===== config.mk =====
export PLATFORM = asap7
export DESIGN_NAME = prof_uart_tx
export DESIGN_NICKNAME = d
export VERILOG_FILES = /design/src/rtl/prof_uart_tx.sv
export SDC_FILE = /design/constraint.sdc
export NUM_CORES = 1
export LEC_CHECK = 0
export ABC_CLOCK_PERIOD_IN_PS = 250
export BUFFER_PORTS_ARGS = -buffer_cell BUFx2_ASAP7_75t_R
export CAP_MARGIN = 0
export CORE_MARGIN = 1
export CORE_UTILIZATION = 42
export CORNER = BC
export CTS_CLUSTER_SIZE = 12
export DETAILED_ROUTE_END_ITERATION = 16
export PLACE_DENSITY = 0.67
export SKIP_CTS_REPAIR_TIMING = 1
export SLEW_MARGIN = 30
export SYNTH_ARGS = -nofsm -noshare
export SYNTH_HDL_FRONTEND = slang
export SYNTH_SLANG_ARGS = --single-unit
export TNS_END_PERCENT = 5

===== constraint.sdc =====
# times in ps, capacitances in fF
create_clock -name clk -period 250 [get_ports clk]
set_clock_uncertainty 10 [all_clocks]
set_input_delay 12.5 -clock clk [delete_from_list [all_inputs] [get_ports clk]]
set_output_delay 12.5 -clock clk [all_outputs]
set_load 0.5 [all_outputs]

===== src/rtl/prof_uart_tx.sv =====
// prof_uart_tx: snapshots the 32-bit profile count on request and sends it MSB byte first as 8N1 UART frames.
// Latency: start bit is driven from the same edge that accepts the request; a dump lasts 40*CLKS_PER_BIT cycles (50 with checksum).
// Backpressure: none; requests while busy are dropped, and a held request re-arms once P_Busy is low.
//
// Ports:
//   clk        - system clock, rising edge
//   reset      - synchronous, active-high
//   P_Count    - live profile count, captured when a dump starts
//   P_Dump_Req - level-sampled dump request
//   P_Tx       - UART serial output, idle high
//   P_Busy     - high while a dump is in progress
//   P_Done     - one-cycle pulse after the final stop bit
//
// Build option: define PROF_TX_CHECKSUM_EN to append a fifth frame holding the XOR of the four count bytes.

module prof_uart_tx #(
  parameter int CLKS_PER_BIT = 868
) (
  input  logic        clk,
  input  logic        reset,
  input  logic [31:0] P_Count,
  input  logic        P_Dump_Req,
  output logic        P_Tx,
  output logic        P_Busy,
  output logic        P_Done
);

  // A clog2(CLKS_PER_BIT)-bit counter always holds CLKS_PER_BIT-1.
  localparam int TW = (CLKS_PER_BIT > 2) ? $clog2(CLKS_PER_BIT) : 1;
  localparam logic [TW-1:0] BIT_RELOAD = TW'(CLKS_PER_BIT - 1);

`ifdef PROF_TX_CHECKSUM_EN
  localparam int NBYTES = 5;
`else
  localparam int NBYTES = 4;
`endif
  localparam int BIW = $clog2(NBYTES);
  localparam logic [BIW-1:0] LAST_BYTE = BIW'(NBYTES - 1);

  typedef enum logic [1:0] {
    IDLE,
    START,
    DATA,
    STOP
  } state_t;

  state_t          state;
  logic [31:0]     snap;
  logic [BIW-1:0]  byte_idx;
  logic [2:0]      bit_idx;
  logic [TW-1:0]   bit_timer;

  // Bytes of the dump in transmit order, all derived from the frozen snapshot.
  logic [7:0] frame_bytes [NBYTES];
  logic [7:0] cur_byte;

  always_comb begin
    frame_bytes[0] = snap[31:24];
    frame_bytes[1] = snap[23:16];
    frame_bytes[2] = snap[15:8];
    frame_bytes[3] = snap[7:0];
`ifdef PROF_TX_CHECKSUM_EN
    frame_bytes[4] = snap[31:24] ^ snap[23:16] ^ snap[15:8] ^ snap[7:0];
`endif
  end

  always_comb begin
    cur_byte = frame_bytes[byte_idx];
  end

  always_ff @(posedge clk) begin
    if (reset) begin
      state     <= IDLE;
      snap      <= 32'h0;
      byte_idx  <= '0;
      bit_idx   <= 3'd0;
      bit_timer <= '0;
      P_Tx      <= 1'b1;
      P_Busy    <= 1'b0;
      P_Done    <= 1'b0;
    end else begin
      P_Done <= 1'b0;

      case (state)
        IDLE: begin
          P_Tx <= 1'b1;
          // Accepting edge already drives the start bit, so the start bit
          // spans this edge plus CLKS_PER_BIT-1 timer decrements.
          if (P_Dump_Req && !P_Busy) begin
            snap      <= P_Count;
            byte_idx  <= '0;
            bit_idx   <= 3'd0;
            bit_timer <= BIT_RELOAD;
            P_Tx      <= 1'b0;
            P_Busy    <= 1'b1;
            state     <= START;
          end
        end

        START: begin
          if (bit_timer != '0) begin
            bit_timer <= bit_timer - TW'(1);
          end else begin
            bit_timer <= BIT_RELOAD;
            bit_idx   <= 3'd0;
            P_Tx      <= cur_byte[0];
            state     <= DATA;
          end
        end

        DATA: begin
          if (bit_timer != '0) begin
            bit_timer <= bit_timer - TW'(1);
          end else begin
            bit_timer <= BIT_RELOAD;
            if (bit_idx == 3'd7) begin
              P_Tx  <= 1'b1;
              state <= STOP;
            end else begin
              bit_idx <= bit_idx + 3'd1;
              P_Tx    <= cur_byte[bit_idx + 3'd1];
            end
          end
        end

        STOP: begin
          if (bit_timer != '0) begin
            bit_timer <= bit_timer - TW'(1);
          end else if (byte_idx == LAST_BYTE) begin
            // Busy drops here; the following IDLE cycle is the earliest
            // point a new request can be accepted.
            P_Tx   <= 1'b1;
            P_Busy <= 1'b0;
            P_Done <= 1'b1;
            state  <= IDLE;
          end else begin
            // Next frame starts immediately, no idle gap between frames.
            byte_idx  <= byte_idx + BIW'(1);
            bit_timer <= BIT_RELOAD;
            P_Tx      <= 1'b0;
            state     <= START;
          end
        end

        default: begin
          P_Tx   <= 1'b1;
          P_Busy <= 1'b0;
          state  <= IDLE;
        end
      endcase
    end
  end

endmodule


===== asap7_excerpts/config.mk =====
# Some lines of asap7/config.mk
# The design's config.mk overrides what is set with ?=.
export DONT_USE_CELLS          = *x1p*_ASAP7* *xp*_ASAP7*
export DONT_USE_CELLS          += SDF* ICG*
export MIN_ROUTING_LAYER       ?= M2
export MIN_CLK_ROUTING_LAYER   ?= M4
export MAX_ROUTING_LAYER       ?= M7

===== asap7_excerpts/tech.lef =====
# Some lines of asap7/lef/asap7_tech_1x_201209.lef
LAYER M1
  TYPE ROUTING ;
  DIRECTION VERTICAL ;
  PITCH 0.036 ;
  WIDTH 0.018 ;
END M1
LAYER M2
  TYPE ROUTING ;
  DIRECTION HORIZONTAL ;
  WIDTH 0.018 ;
  PITCH 0.045 0.036 ;
END M2
LAYER M3
  TYPE ROUTING ;
  DIRECTION VERTICAL ;
  PITCH 0.036 ;
  WIDTH 0.018 ;
END M3
LAYER M4
  TYPE ROUTING ;
  DIRECTION HORIZONTAL ;
  PITCH 0.048 ;
  WIDTH 0.024 ;
END M4
LAYER M5
  TYPE ROUTING ;
  DIRECTION VERTICAL ;
  PITCH 0.048 ;
  WIDTH 0.024 ;
END M5
LAYER M6
  TYPE ROUTING ;
  DIRECTION HORIZONTAL ;
  PITCH 0.064 ;
  WIDTH 0.032 ;
END M6
LAYER M7
  TYPE ROUTING ;
  DIRECTION VERTICAL ;
  PITCH 0.064 ;
  WIDTH 0.032 ;
  TYPE ROUTING ;
  DIRECTION VERTICAL ;
END M7
# Some lines of asap7/lef/asap7sc7p5t_28_R_1x_220121a.lef
SITE asap7sc7p5t
  CLASS CORE ;
  SIZE 0.054 BY 0.270 ;
END asap7sc7p5t

===== asap7_excerpts/setRC.tcl =====
# Some lines of asap7/setRC.tcl
# Resistance in kohm and capacitance in fF, per um of wire. Final timing uses extracted values instead.
set_layer_rc -layer M2 -resistance 4.62311E-02 -capacitance 1.84542E-01
set_layer_rc -layer M3 -resistance 3.63251E-02 -capacitance 1.53955E-01
set_layer_rc -layer M4 -resistance 2.03083E-02 -capacitance 1.89434E-01
set_layer_rc -layer M5 -resistance 1.93005E-02 -capacitance 1.71593E-01
set_layer_rc -layer M6 -resistance 1.18619E-02 -capacitance 1.76146E-01
set_layer_rc -layer M7 -resistance 1.25311E-02 -capacitance 1.47030E-01
set_wire_rc -signal -resistance 3.23151E-02 -capacitance 1.73323E-01
set_wire_rc -clock -resistance 5.13971E-02 -capacitance 1.44549E-01

===== asap7_excerpts/cells.lib =====
/* An excerpt, not the whole library; the values are those that the flow read. Cells: for some kinds
   of gate, the type with the most total area after synthesis. Some cells of the worst setup path
   after layout are included. Delay tables are given for some arcs of that path. Units and nominal
   conditions, the same in each file, are given once. Everything else is left out. */
/* asap7/lib/NLDM/asap7sc7p5t_INVBUF_RVT_FF_nldm_220122.lib.gz */
library (asap7sc7p5t_INVBUF_RVT_FF_nldm_211120) {
  delay_model : table_lookup;
  capacitive_load_unit (1,ff);
  leakage_power_unit : "1pW";
  time_unit : "1ps";
  voltage_unit : "1V";
  nom_temperature : 0;
  nom_voltage : 0.77;
  operating_conditions (PVT_0P77V_0C) {
    process : 1;
    temperature : 0;
    voltage : 0.77;
  }
  lu_table_template (delay_template_7x7_x1) {
    variable_1 : input_net_transition;
    variable_2 : total_output_net_capacitance;
  }
  cell (INVx2_ASAP7_75t_R) {
    area : 0.05832;
    pin (Y) {
      direction : output;
      function : "!A";
      timing () {
        related_pin : "A";
        timing_sense : negative_unate;
        timing_type : combinational;
        cell_fall (delay_template_7x7_x1) {
          index_1 ("5, 10, 20, 40, 80, 160, 320");
          index_2 ("1.44, 2.88, 5.76, 11.52, 23.04, 46.08, 92.16");
          values ( \
            "4.47426, 6.20442, 9.5891, 16.3103, 29.6125, 56.3383, 109.688", \
            "5.5889, 7.70026, 11.1566, 17.8942, 31.1912, 57.9566, 111.218", \
            "7.02784, 9.84565, 14.151, 21.0103, 34.3626, 60.9401, 114.352", \
            "8.81972, 12.6278, 18.3764, 26.9845, 40.8532, 67.3162, 120.692", \
            "10.8972, 15.9492, 23.5895, 35.3561, 52.8341, 80.2448, 133.61", \
            "13.0908, 19.7824, 30.0078, 45.5245, 69.041, 104.484, 160.105", \
            "14.6247, 23.7224, 37.5652, 58.4144, 90.0868, 136.842, 207.862" \
          );
        }
      }
    }
    pin (A) {
      direction : input;
      capacitance : 1.32045;
      rise_capacitance : 1.31949;
      fall_capacitance : 1.32045;
    }
  }
}
/* asap7/lib/NLDM/asap7sc7p5t_OA_RVT_FF_nldm_211120.lib.gz */
library (asap7sc7p5t_OA_RVT_FF_nldm_211120) {
  cell (OA211x2_ASAP7_75t_R) {
    area : 0.11664;
    leakage_power () {
      value : 109.87;
    }
    pin (Y) {
      direction : output;
      function : "(A1 * B * C) + (A2 * B * C)";
    }
    pin (A1) {
      direction : input;
      capacitance : 0.541166;
      rise_capacitance : 0.536639;
      fall_capacitance : 0.541166;
    }
    pin (A2) {
      direction : input;
      capacitance : 0.570419;
      rise_capacitance : 0.570067;
      fall_capacitance : 0.570419;
    }
    pin (B) {
      direction : input;
      capacitance : 0.437017;
      rise_capacitance : 0.437017;
      fall_capacitance : 0.430291;
    }
    pin (C) {
      direction : input;
      capacitance : 0.447261;
      rise_capacitance : 0.447261;
      fall_capacitance : 0.439142;
    }
  }
}
/* asap7/lib/NLDM/asap7sc7p5t_SIMPLE_RVT_FF_nldm_211120.lib.gz */
library (asap7sc7p5t_SIMPLE_RVT_FF_nldm_250407) {
  cell (NAND2x1_ASAP7_75t_R) {
    area : 0.08748;
    cell_leakage_power : 73.0228;
    leakage_power () {
      value : 73.0228;
    }
    pin (Y) {
      direction : output;
      function : "(!A) + (!B)";
    }
    pin (A) {
      direction : input;
      capacitance : 1.07898;
      rise_capacitance : 1.07898;
      fall_capacitance : 1.04531;
    }
    pin (B) {
      direction : input;
      capacitance : 1.08055;
      rise_capacitance : 1.07894;
      fall_capacitance : 1.08055;
    }
  }
}
/* asap7/lib/NLDM/asap7sc7p5t_SEQ_RVT_FF_nldm_220123.lib */
library (asap7sc7p5t_SEQ_RVT_FF_nldm_220123) {
  lu_table_template (delay_template_7x7) {
    variable_1 : input_net_transition;
    variable_2 : total_output_net_capacitance;
  }
  cell (DFFHQNx1_ASAP7_75t_R) {
    area : 0.2916;
    leakage_power () {
      value : 150.698;
    }
    pin (QN) {
      direction : output;
      function : "IQN";
      timing () {
        related_pin : "CLK";
        timing_sense : non_unate;
        timing_type : rising_edge;
        cell_rise (delay_template_7x7) {
          index_1 ("5, 10, 20, 40, 80, 160, 320");
          index_2 ("0.72, 1.44, 2.88, 5.76, 11.52, 23.04, 46.08");
          values ( \
            "33.7549, 37.0862, 42.5329, 51.6495, 67.6078, 98.0141, 158.312", \
            "35.3278, 38.6193, 44.0722, 53.2093, 69.1807, 99.5755, 159.863", \
            "37.8917, 41.225, 46.6707, 55.7888, 71.7458, 102.15, 162.447", \
            "41.5975, 44.9369, 50.3807, 59.4977, 75.4545, 105.863, 166.15", \
            "46.4214, 49.7606, 55.2055, 64.3239, 80.2705, 110.691, 170.977", \
            "52.6827, 56.0193, 61.4665, 70.5944, 86.5556, 116.977, 177.287", \
            "60.1412, 63.481, 68.9239, 78.0464, 94.0076, 124.42, 184.711" \
          );
        }
      }
    }
    pin (CLK) {
      direction : input;
      capacitance : 0.52201;
      rise_capacitance : 0.517449;
      fall_capacitance : 0.52201;
    }
    pin (D) {
      direction : input;
      capacitance : 0.62135;
      rise_capacitance : 0.62135;
      fall_capacitance : 0.619256;
    }
    ff (IQN,IQNN) {
      clocked_on : "CLK";
      next_state : "!D";
    }
  }
}

The excerpt's cells in the synthesized netlist
cells by type
  cell type                      number  total area (um2)
  DFFHQNx1                       52      15.163
  OA211x2                        50      5.832
  NAND2x1                        56      4.899
  INVx2                          2       0.117
  types not in the excerpt (28)  160     14.274
  total                          320     40.285

Slew, load and delay along the final worst setup path
Loads are pin plus wire capacitance. Wire resistance can move a delay away from a plain table lookup.

launch
  path type = reg2reg
  launch clock arrival = 43.0 ps

arcs
  cell type  arc      edges       wire delay to the input (ps)  input transition (ps)  fanout  output load (fF)  arc delay (ps)  arrival at the output (ps)
  DFFHQNx1   CLK->QN  rise->rise  0.0                           36.4                   6       5.19              56.9            99.9
  BUFx6f     A->Y     rise->rise  0.3                           40.0                   21      19.32             25.1            125.2
  INVx2      A->Y     rise->fall  3.2                           27.4                   6       4.86              14.1            142.5
  OA211x2    B->Y     fall->fall  0.2                           19.0                   1       0.63              28.3            171.0
  OA211x2    A2->Y    fall->fall  0.0                           9.1                    1       0.71              21.9            193.0
  OR3x1      C->Y     fall->fall  0.0                           9.3                    1       1.06              21.7            214.7
  AO31x2     B->Y     fall->fall  0.1                           10.5                   1       0.64              14.9            229.7
  AO221x1    B2->Y    fall->fall  0.1                           4.9                    1       0.77              19.7            249.4

at the end point
  data arrival time = 249.5 ps
  data required time = 282.9 ps
  setup slack = 33.4 ps

==> metrics.md <==
| Metric | Value |
|---|---|
| Setup TNS | 0 ps |
| Placed cell area | 43.97 um2 |
| Final nets | 487 |
| Critical Path Slowest Stage Cell | DFFHQNx1 |
| FMAX | 4618 MHz |
| Clock transition at path regs | 36 ps |
| Post-Route WL | 821 um |
| Sequential area share after synthesis | 0.3764 |
| Worst EP required | 283 ps |
| Die height | 11.79 um |
| Yosys warning count | 1 |
| Period utilization | 0.8662 |
| Vias in the first global route | 2657 |
| Crit path max-delay family | compound AO/OA/AOI/OAI gates |
| Critical path launch point type | flop |
| Inst Count DP | 415 |
| GRT overflow | 0 |
| Via count | 3294 |
| Critical Path AT | 249 ps |
| Worst-Margin Slew | 58.69 ps |
| Synthesis-to-finish area growth | 29.71% |
| Syn Inst Count | 320 |
| Clock Tree Root | BUFx2 |
| Synth Cell Area | 40.29 um2 |
| Leakage | 32.68 nW |
| Number of port buffers | 37 |
| Outcome | complete, no violations |
| Async S/R FF share, synth | 0 |
| Final HPWL DP | 557.1 um |
| CP max stage delay | 57 ps |
| CTS tree | done |
| Final Slew Violations | 0 |
| TritonCTS Sinks | 52 |
| Final min period | 216.6 ps |
| Final std cells w/o fill | 523 |
| Ys flop type | DFFHQNx1 |
| Tot Pwr | 1.439 mW |
| Clock latency on the worst-skew pair | 43 ps |
| Setup violations, final | 0 |
| First-pass DRT Iterations | 4 |
| CP Max Fanout | 21 |
| Core box area | 91.85 um2 |
| Share of layout cells above drive strength 1 | 0.5342 |
| Util after Layout | 0.5689 |
| CP endpoint kind | flop |
| Post-route ant nets | 0 |
| Design area | 52.25 um2 |
| Worst hold margin | 2.010 ps |
| # diodes | 0 |
| Power per cell area | 27540 nW/um2 |
| Worst path buffer plus inverter count | 2 |
| Max-cap violation count | 0 |
| TritonCTS Buffers | 5 |
| Cell mode on critical path | OA211x2 |
| Worst setup margin | 33.44 ps |
| Clk buf depth | 2 |
| RSZ-0062 raised after global routing | false |
| Final hold vios | 0 |
| Avg Cell Area, Syn | 0.1259 um2 |
| Min-Delay Path Class | input port to flop |
| H-Tree Depth | 2 |
| Die ar. | 139.1 um2 |
| Global-route wire length before repair | 1.217 mm |
| Syn nets | 355 |
| Site row count | 35 |
| All-Layer GR Usage | 0.06693 |
| Initial DRC Count | 77 |
| Netlist cell types | 32 |
| Die width | 11.79 um |
| Max-slew headroom | 0.8166 |
| Post-synthesis register bit count | 52 |
| Routed len/inst | 1.570 um |
| Worst setup path class | flop to flop |
| Pre-CTS setup slack | 34.36 ps |
| Ordered cell list for the critical path | BUFx6f, INVx2, OA211x2, OA211x2, OR3x1, AO31x2, AO221x1 |
| Largest net degree at the start of global routing | 26 |
| Maximum VDD drop | 9.043 mV |
| GPL Wtd Cong | 0.5493 |
| # IOs | 38 |
| Post-route DRC | 0 |
| Initial Util | 0.4386 |
| DR vias/cell | 6.298 |
==> layout make-up <==
class	instances	area [um2]
fillers	498	39.60
multi-input cells	212	21.48
flip-flops and latches	52	15.16
repair buffers	149	11.15
well taps	70	2.041
inverters	32	1.429
clock buffers	8	0.9914
==> layer usage <==
| metal | vias up | global-route usage | routed length [um] |
|---|---|---|---|
| M5 | 0 | 0.01895 | 19 |
| M3 | 128 | 0.1289 | 417 |
| M6 | 0 | 0 | 0 |
| M4 | 20 | 0.02180 | 57 |
| M1 | 1382 | - | - |
| M7 | - | 0 | 0 |
| M2 | 1764 | 0.1575 | 327 |
==> where the power goes <==
group          switching [mW]  internal, mW  total [mW]
logic                   0.322         0.370       0.691
registers              0.0846         0.464       0.549
clock network           0.103        0.0954       0.199
total                   0.510         0.929        1.44
==> synth_stat cells, types with 4 or more instances <==
cell type	n	area (um2)
DFFHQNx1	52	15.16
NOR2x1	4	0.3499
INVx1	30	1.312
AO21x1	15	1.312
NAND2x1	56	4.899
OR4x1	4	0.4082
OA21x2	10	1.021
OR2x2	7	0.6124
AND2x2	12	1.050
AND3x1	11	0.9623
OAI21x1	4	0.4666
OA211x2	50	5.832
OR3x1	10	0.8748
AND4x1	9	0.9185
AOI21x1	5	0.5832
BUFx2	17	1.239
==> state kept, by name, indices dropped and copies added, names as in the netlist <==
| signal | count |
|---|---|
| byte_idx | 2 |
| P_Done | 1 |
| state | 2 |
| P_Tx | 1 |
| frame_bytes | 32 |
| P_Busy | 1 |
| bit_idx | 3 |
| bit_timer | 10 |
==> cells by family after synthesis <==
group           synth area share
simple gates              0.2693
flops                     0.3764
buf+inv                  0.09084
compound gates            0.2635
==> cell usage in the layout (no fill, tap or decap) <==
cell,n
BUFx24,1
AO21x1,15
OA21x2,10
NAND2x1,56
AO31x2,1
INVx2,2
OA211x2,50
OR3x1,9
OAI21x1,4
AND5x1,1
NAND3x1,1
AO32x1,2
OA31x2,1
NOR2x1,4
AND2x2,12
OR2x2,7
BUFx4f,1
AO221x1,2
BUFx3,10
AO22x1,1
AOI21x1,5
INVx1,30
OR5x1,2
OAI22x1,2
AND4x1,9
NOR3x1,1
BUFx2,143
OR3x2,1
AND3x2,1
BUFx6f,2
OR4x1,4
AND3x1,11
DFFHQNx1,52
==> worst min-delay path: stages <==
cell and delay, ps:
BUFx2 11, BUFx2 12, BUFx2 12, OA211x2 21
==> path summary, 6_finish.rpt <==
path | from | to | depth (start not counted) | slack (ps)
max | byte_idx[1] | P_Tx | 7 | 33
min reg2reg | P_Tx | P_Tx | 2 | 42
max reg2reg | byte_idx[1] | P_Tx | 7 | 33
min | P_Count[12] | frame_bytes[12] | 4 | 2
(Power assumes the default switching activity.)
